## src/rtl/ssp_fifo_ctrl.sv

```systemverilog
// Transmit/receive FIFO pair for a PL022-style SSP: buffers SSPDR traffic between
// the APB register block and the shift engine and derives status and raw interrupts.
module ssp_fifo_ctrl #(
    parameter int DW         = 16,
    parameter int DEPTH      = 8,
    parameter int AW         = 3,
    parameter int RT_TIMEOUT = 64
) (
    input  logic          PCLK,
    input  logic          PRESETn,
    input  logic          sse,
    input  logic          tx_wr,
    input  logic [DW-1:0] tx_wdata,
    input  logic          rx_rd,
    output logic [DW-1:0] rx_rdata,
    input  logic          tx_pop,
    output logic [DW-1:0] tx_rdata,
    output logic          tx_empty,
    input  logic          rx_push,
    input  logic [DW-1:0] rx_wdata,
    input  logic          core_busy,
    input  logic          ovr_clr,
    input  logic          rt_clr,
    output logic [AW:0]   tx_level,
    output logic [AW:0]   rx_level,
    output logic [4:0]    ssp_status,
    output logic [3:0]    intr_raw
);

    localparam int CW = $clog2(RT_TIMEOUT + 1);
    localparam logic [AW:0]   LVL_ZERO = {(AW+1){1'b0}};
    localparam logic [AW:0]   LVL_ONE  = (AW+1)'(1);
    localparam logic [AW:0]   LVL_FULL = (AW+1)'(DEPTH);
    localparam logic [AW:0]   LVL_HALF = (AW+1)'(DEPTH / 2);
    localparam logic [AW-1:0] PTR_ZERO = {AW{1'b0}};
    localparam logic [AW-1:0] PTR_ONE  = AW'(1);
    localparam logic [CW-1:0] CNT_ZERO = {CW{1'b0}};
    localparam logic [CW-1:0] CNT_ONE  = CW'(1);
    localparam logic [CW-1:0] CNT_MAX  = CW'(RT_TIMEOUT);
    localparam logic [CW-1:0] CNT_ARM  = CW'(RT_TIMEOUT - 1);

    logic [DW-1:0] tx_mem_r [DEPTH];
    logic [DW-1:0] rx_mem_r [DEPTH];
    logic [AW-1:0] tx_wptr_r, tx_rptr_r, rx_wptr_r, rx_rptr_r;
    logic [AW:0]   tx_level_r, rx_level_r, tx_level_nx_s, rx_level_nx_s;
    logic [CW-1:0] rt_cnt_r;
    logic          ovr_r, rt_r;
    logic          tx_empty_s, tx_full_s, rx_empty_s, rx_full_s;
    logic          tx_wr_ok_s, tx_pop_ok_s, rx_push_ok_s, rx_rd_ok_s;
    logic          ovr_set_s, rt_hold_s, rt_set_s, rt_clear_s, bsy_s;

    assign tx_empty_s   = (tx_level_r == LVL_ZERO);
    assign tx_full_s    = (tx_level_r == LVL_FULL);
    assign rx_empty_s   = (rx_level_r == LVL_ZERO);
    assign rx_full_s    = (rx_level_r == LVL_FULL);
    // A write into a full FIFO is only accepted when the head leaves in the same edge.
    assign tx_pop_ok_s  = tx_pop & ~tx_empty_s;
    assign tx_wr_ok_s   = tx_wr & (~tx_full_s | tx_pop_ok_s);
    assign rx_rd_ok_s   = rx_rd & ~rx_empty_s;
    assign rx_push_ok_s = rx_push & (~rx_full_s | rx_rd_ok_s);
    assign ovr_set_s    = rx_push & rx_full_s & ~rx_rd_ok_s;

    // Next TX occupancy from accepted write/pop.
    always_comb begin
        tx_level_nx_s = tx_level_r;
        case ({tx_wr_ok_s, tx_pop_ok_s})
            2'b10:   tx_level_nx_s = tx_level_r + LVL_ONE;
            2'b01:   tx_level_nx_s = tx_level_r - LVL_ONE;
            default: tx_level_nx_s = tx_level_r;
        endcase
    end

    // Next RX occupancy from accepted push/read.
    always_comb begin
        rx_level_nx_s = rx_level_r;
        case ({rx_push_ok_s, rx_rd_ok_s})
            2'b10:   rx_level_nx_s = rx_level_r + LVL_ONE;
            2'b01:   rx_level_nx_s = rx_level_r - LVL_ONE;
            default: rx_level_nx_s = rx_level_r;
        endcase
    end

    // FIFO storage; contents are not reset.
    always_ff @(posedge PCLK) begin
        if (tx_wr_ok_s) tx_mem_r[tx_wptr_r] <= tx_wdata;
        if (rx_push_ok_s) rx_mem_r[rx_wptr_r] <= rx_wdata;
    end

    // Pointers and levels for both FIFOs.
    always_ff @(posedge PCLK or negedge PRESETn) begin
        if (!PRESETn) begin
            tx_wptr_r  <= PTR_ZERO;
            tx_rptr_r  <= PTR_ZERO;
            rx_wptr_r  <= PTR_ZERO;
            rx_rptr_r  <= PTR_ZERO;
            tx_level_r <= LVL_ZERO;
            rx_level_r <= LVL_ZERO;
        end else begin
            if (tx_wr_ok_s)   tx_wptr_r <= tx_wptr_r + PTR_ONE;
            if (tx_pop_ok_s)  tx_rptr_r <= tx_rptr_r + PTR_ONE;
            if (rx_push_ok_s) rx_wptr_r <= rx_wptr_r + PTR_ONE;
            if (rx_rd_ok_s)   rx_rptr_r <= rx_rptr_r + PTR_ONE;
            tx_level_r <= tx_level_nx_s;
            rx_level_r <= rx_level_nx_s;
        end
    end

    // The timeout window restarts on any RX activity and cannot re-arm while saturated.
    assign rt_hold_s  = rx_push | rx_rd | rx_empty_s;
    assign rt_set_s   = ~rt_hold_s & (rt_cnt_r == CNT_ARM);
    assign rt_clear_s = rt_clr | rx_rd | rx_empty_s;

    // Sticky overrun, receive-timeout flag and inactivity counter.
    always_ff @(posedge PCLK or negedge PRESETn) begin
        if (!PRESETn) begin
            ovr_r    <= 1'b0;
            rt_r     <= 1'b0;
            rt_cnt_r <= CNT_ZERO;
        end else begin
            ovr_r <= ovr_set_s | (ovr_r & ~ovr_clr);
            if (rt_clear_s)    rt_r <= 1'b0;
            else if (rt_set_s) rt_r <= 1'b1;
            if (rt_hold_s)                rt_cnt_r <= CNT_ZERO;
            else if (rt_cnt_r != CNT_MAX) rt_cnt_r <= rt_cnt_r + CNT_ONE;
        end
    end

    assign bsy_s      = core_busy | (sse & ~tx_empty_s);
    assign tx_rdata   = tx_empty_s ? {DW{1'b0}} : tx_mem_r[tx_rptr_r];
    assign rx_rdata   = rx_empty_s ? {DW{1'b0}} : rx_mem_r[rx_rptr_r];
    assign tx_empty   = tx_empty_s;
    assign tx_level   = tx_level_r;
    assign rx_level   = rx_level_r;
    assign ssp_status = {bsy_s, rx_full_s, ~rx_empty_s, ~tx_full_s, tx_empty_s};
    assign intr_raw   = {rt_r, (rx_level_r >= LVL_HALF), (tx_level_r <= LVL_HALF), ovr_r};

endmodule

```

## config.mk

```make
export PLATFORM = asap7
export DESIGN_NAME = ssp_fifo_ctrl
export DESIGN_NICKNAME = d
export VERILOG_FILES = /design/src/rtl/ssp_fifo_ctrl.sv
export SDC_FILE = /design/constraint.sdc
export NUM_CORES = 1
export LEC_CHECK = 0
export BUFFER_PORTS_ARGS = -buffer_cell BUFx2_ASAP7_75t_R
export CORE_MARGIN = 1
export CORE_UTILIZATION = 37
export CORNER = TC
export DETAILED_ROUTE_END_ITERATION = 8
export SYNTH_ARGS = -nofsm -noshare
export SYNTH_HDL_FRONTEND = slang
export SYNTH_SLANG_ARGS = --single-unit
```

## constraint.sdc

```tcl
# times in ps, capacitances in fF
create_clock -name PCLK -period 368 [get_ports PCLK]
set_input_delay 18.4 -clock PCLK [delete_from_list [all_inputs] [get_ports PCLK]]
set_output_delay 18.4 -clock PCLK [all_outputs]
set_load 0.5 [all_outputs]
```

==> metrics.md <==
| Metric | Value |
|---|---|
| Rows | `87` |
| Int Pwr | `3530 uW` |
| Fin crit period | `360 ps` |
| Routed WL | `5.25 mm` |
| Hold Slack | `3.12 ps` |
| Core area | `554 um2` |
| Worst-path fanout max | `14` |
| Post-DR wirelength/cell | `2.57 um` |
| Yosys warns | `1` |
| Fill cells | `2740` |
| Hold path startpoint | `rx_wdata[14]` |
| Worst r2r src | `tx_level[2]$_DFFE_PN0P_` |
| Port Buffers | `91` |
| Sw Share | `36.7%` |
| Hold Crit Class | `in -> reg` |
| TritonCTS buffer count | `18` |
| Endpoints failing hold | `0` |
| Hold depth | `4` |
| Cell count after synthesis | `1666` |
| R2r setup slk | `22 ps` |
| R2r endpoint | `tx_level[1]$_DFFE_PN0P_` |
| Gate power share | `51.5%` |
| Status | `finished clean` |
| CTS Buffer Depth | `3` |
| Vias per inst | `7.80` |
| Final Power | `5570 uW` |
| Fmax | `2780 MHz` |
| Vias in the first global route | `14300` |
| Worst path required time | `350 ps` |
| Clk network pwr share | `13.8%` |
| Critical path endpoint category | `output pin` |
| Area delta synth->final | `13.1%` |
| Netlist Area Pre-Place | `207 um2` |
| Ant diodes | `0` |
| Clock-pin slew on the worst setup and hold paths | `17 ps` |
| Final setup viols | `0` |
| H-Tree Depth | `1` |
| Worst Tran Pin Value | `165 ps` |
| Worst Skew | `7.96 ps` |
| Critical path startpoint category | `flip-flop` |
| Yosys cell types | `38` |
| Worst vdd ir | `0.00619 V` |
| Final slew viol count | `0` |
| I/O pins | `92` |
| Count of clock tree sinks | `285` |
| Share of cells above drive strength 1 | `29.8%` |
| Final Util | `42.2%` |
| Routed Antenna Nets | `0` |
| FF+latch count, synth | `285` |
| First-pass GRT wire length | `7.84 mm` |
| Layout Nets | `1906` |
| CTS tree | `done` |
| Slew headroom | `48.5%` |
| Seq pwr share | `34.8%` |
| DP HPWL | `3.08 mm` |
| Period utilization | `97.8%` |
| Pin count of the biggest net entering global routing | `57` |
| NetSw | `2050 uW` |
| Skew-Pair Late Insertion Delay | `87 ps` |
| Root Buffer | `BUFx8` |
| P_leak | `0.193 uW` |
| Congestion Overflow GR | `0` |
| Kind of critical path | `reg -> out` |
| Gpl congestion | `0.555` |
| Reg2Reg Depth | `9` |
| Fraction of the yosys area taken by sequential cells | `41.4%` |
| Die footprint | `657 um2` |
| Die height | `25.6 um` |
| Gr usage total | `9.39%` |
| Worst Hold End | `rx_mem_r[4][14]$_DFFE_PP_` |
| Syn Area/Cell | `0.124 um2` |
| TritonRoute pass-1 iters | `4` |
| Starting Density | `37.3%` |
| Max-Cap Viols | `0` |
| Die W | `25.6 um` |
| Critical Path AT | `341 ps` |
| Initial DRC count | `364` |
| RSZ-0062 raised after global routing | `yes` |
| PD cells | `23900 nW/um2` |
| DRC Markers | `0` |
| Total number of vias | `16000` |
## cells in the final DEF, fill, tap and decap left out, drive strengths merged
cell,instances
NAND3,4
AND5,4
AOI22,34
AOI21,49
XOR2,6
AND3,140
OR5,2
DFFHQN,256
NOR2,3
AND2,86
AO32,1
DFFASRHQN,29
OR3,44
BUF,320
FA,2
NAND2,95
AO211,1
OR2,6
OAI21,5
AO21,297
AOI221,3
AND4,90
OA211,72
CKINVDC,1
INV,230
TIEHI,29
OR4,22
XNOR2,8
OA21,35
## sequential cells by signal (all words and copies together) (netlist names)
| register | count |
|---|---|
| rx_level | 4 |
| tx_rptr_r | 3 |
| tx_wptr_r | 3 |
| rt_cnt_r | 7 |
| tx_level | 4 |
| rx_wptr_r | 3 |
| rx_rptr_r | 3 |
| rt_r | 1 |
| rx_mem_r | 128 |
| tx_mem_r | 128 |
| ovr_r | 1 |
## repair_timing
action,in CTS,in global routing
endpoints found under the hold margin,297,1
pin swaps,1,7
gates cloned,4,5
hold buffers,136,1
setup buffers,4,4
setup endpoints to repair,22,32
resized for setup,10,43
## cells by family after synthesis
group / Yosys count / share of synthesized area, %
other: 1 / 0.0212
and+or+nand+nor: 496 / 22.4
xor gates and xnor gates: 14 / 1.09
DFF: 285 / 41.4
AOI/OAI and AO/OA: 497 / 24.3
adders and majority gates: 2 / 0.198
buffers and inverters: 371 / 10.5
## worst max-delay path: stages, from the launching register on
cell and delay (ps):
DFFASRHQNx1 77, BUFx3 33, BUFx6f 28, NAND2x1 10
OA211x2 37, OR3x1 29, AND3x1 17, BUFx2 19
## synthesized netlist by cell type
master       count  share of area, %
AOI221x1         3              0.30
AOI21x1         49               2.8
XOR2x2           6              0.47
AO21x1         294                12
OA211x2         72               4.1
BUFx6f           8              0.56
BUFx3           31               1.3
NAND2x1         89               3.8
AND5x1           4              0.23
AND2x2          83               3.5
NAND2x2          6              0.42
NOR2x1           3              0.13
XNOR2x2          8              0.62
OR2x2            6              0.25
OR3x2            2             0.099
OAI21x1          5              0.28
FAx1             2              0.20
AND2x4           3              0.21
AND3x1         139               5.9
OR4x1           22               1.1
INVx1          223               4.7
DFFHQNx1       256                36
AO32x1           1             0.056
INVx2            2             0.056
AOI22x1         34               2.4
TIEHIx1          1             0.021
AND4x1          90               4.4
NAND3x1          2              0.16
OR5x1            2              0.11
AO21x2           3              0.15
DFFASRHQNx1     29               5.3
OR3x1           42               1.8
AO211x2          1              0.11
NAND3x2          2              0.28
AND3x2           1             0.049
OA21x2          35               1.7
BUFx4f           5              0.28
BUFx2          102               3.6
## area by class of cell
type                            instances  area, um2  area share, %
Inverter                              225       9.90           4.24
Sequential cell                       285       85.6           36.7
Clock inverter                          6      0.831          0.356
Timing Repair Buffer                  294       24.3           10.4
Tap cell                              174       5.07           2.17
Tie cell                               29       1.27          0.543
Clock buffer                           26       7.06           3.02
Multi-Input combinational cell       1009       99.5           42.6
## per-layer routing
layer | part of all wire [%] | vias to the layer above | global-route usage (%) | routed length [um]
M7 | 0 | - | 0 | 0
M6 | 0 | 0 | 0 | 0
M5 | 2.0 | 2 | 1.42 | 107
M4 | 8.8 | 98 | 1.64 | 463
M3 | 49 | 953 | 19.3 | 2560
M2 | 41 | 8883 | 23.1 | 2130
M1 | - | 6036 | - | -
## how the worst max path moves through the flow
stage	start	end	cells after the start
floorplan	tx_level[1]$_DFFE_PN0P_	tx_level[1]$_DFFE_PN0P_	9
global placement	tx_level[2]$_DFFE_PN0P_	tx_level[1]$_DFFE_PN0P_	9
detailed placement	tx_level[1]$_DFFE_PN0P_	tx_level[1]$_DFFE_PN0P_	9
CTS	rx_level[1]$_DFFE_PN0P_	rx_rdata[13]	6
global route	rx_rptr_r[0]$_DFFE_PN0P_	rx_rdata[9]	7
finish	rx_rptr_r[0]$_DFFE_PN0P_	rx_rdata[3]	7
## power groups by stage
stage	combinational (uW)	clock (uW)	sequential, uW
after floorplan	2270	0	1930
after global placement	2670	0	1970
after detailed placement	2680	0	1970
after CTS	2800	773	1940
after global routing	3000	797	1960
final	2870	768	1940
## per-stage QoR
step | setup TNS, ps | setup WS, ps | std cells | cell area (um2)
after floorplan | 0 | 18.2 | 1694 | 208
after global placement | 0 | 29.6 | 1864 | 213
after detailed placement | 0 | 23.7 | 1864 | 213
after CTS | 0 | 1.93 | 2040 | 232
after global routing | -26.6 | -4.96 | 2048 | 234
final | 0 | 8.28 | 2048 | 234
Power figures use the tool's default switching activity.
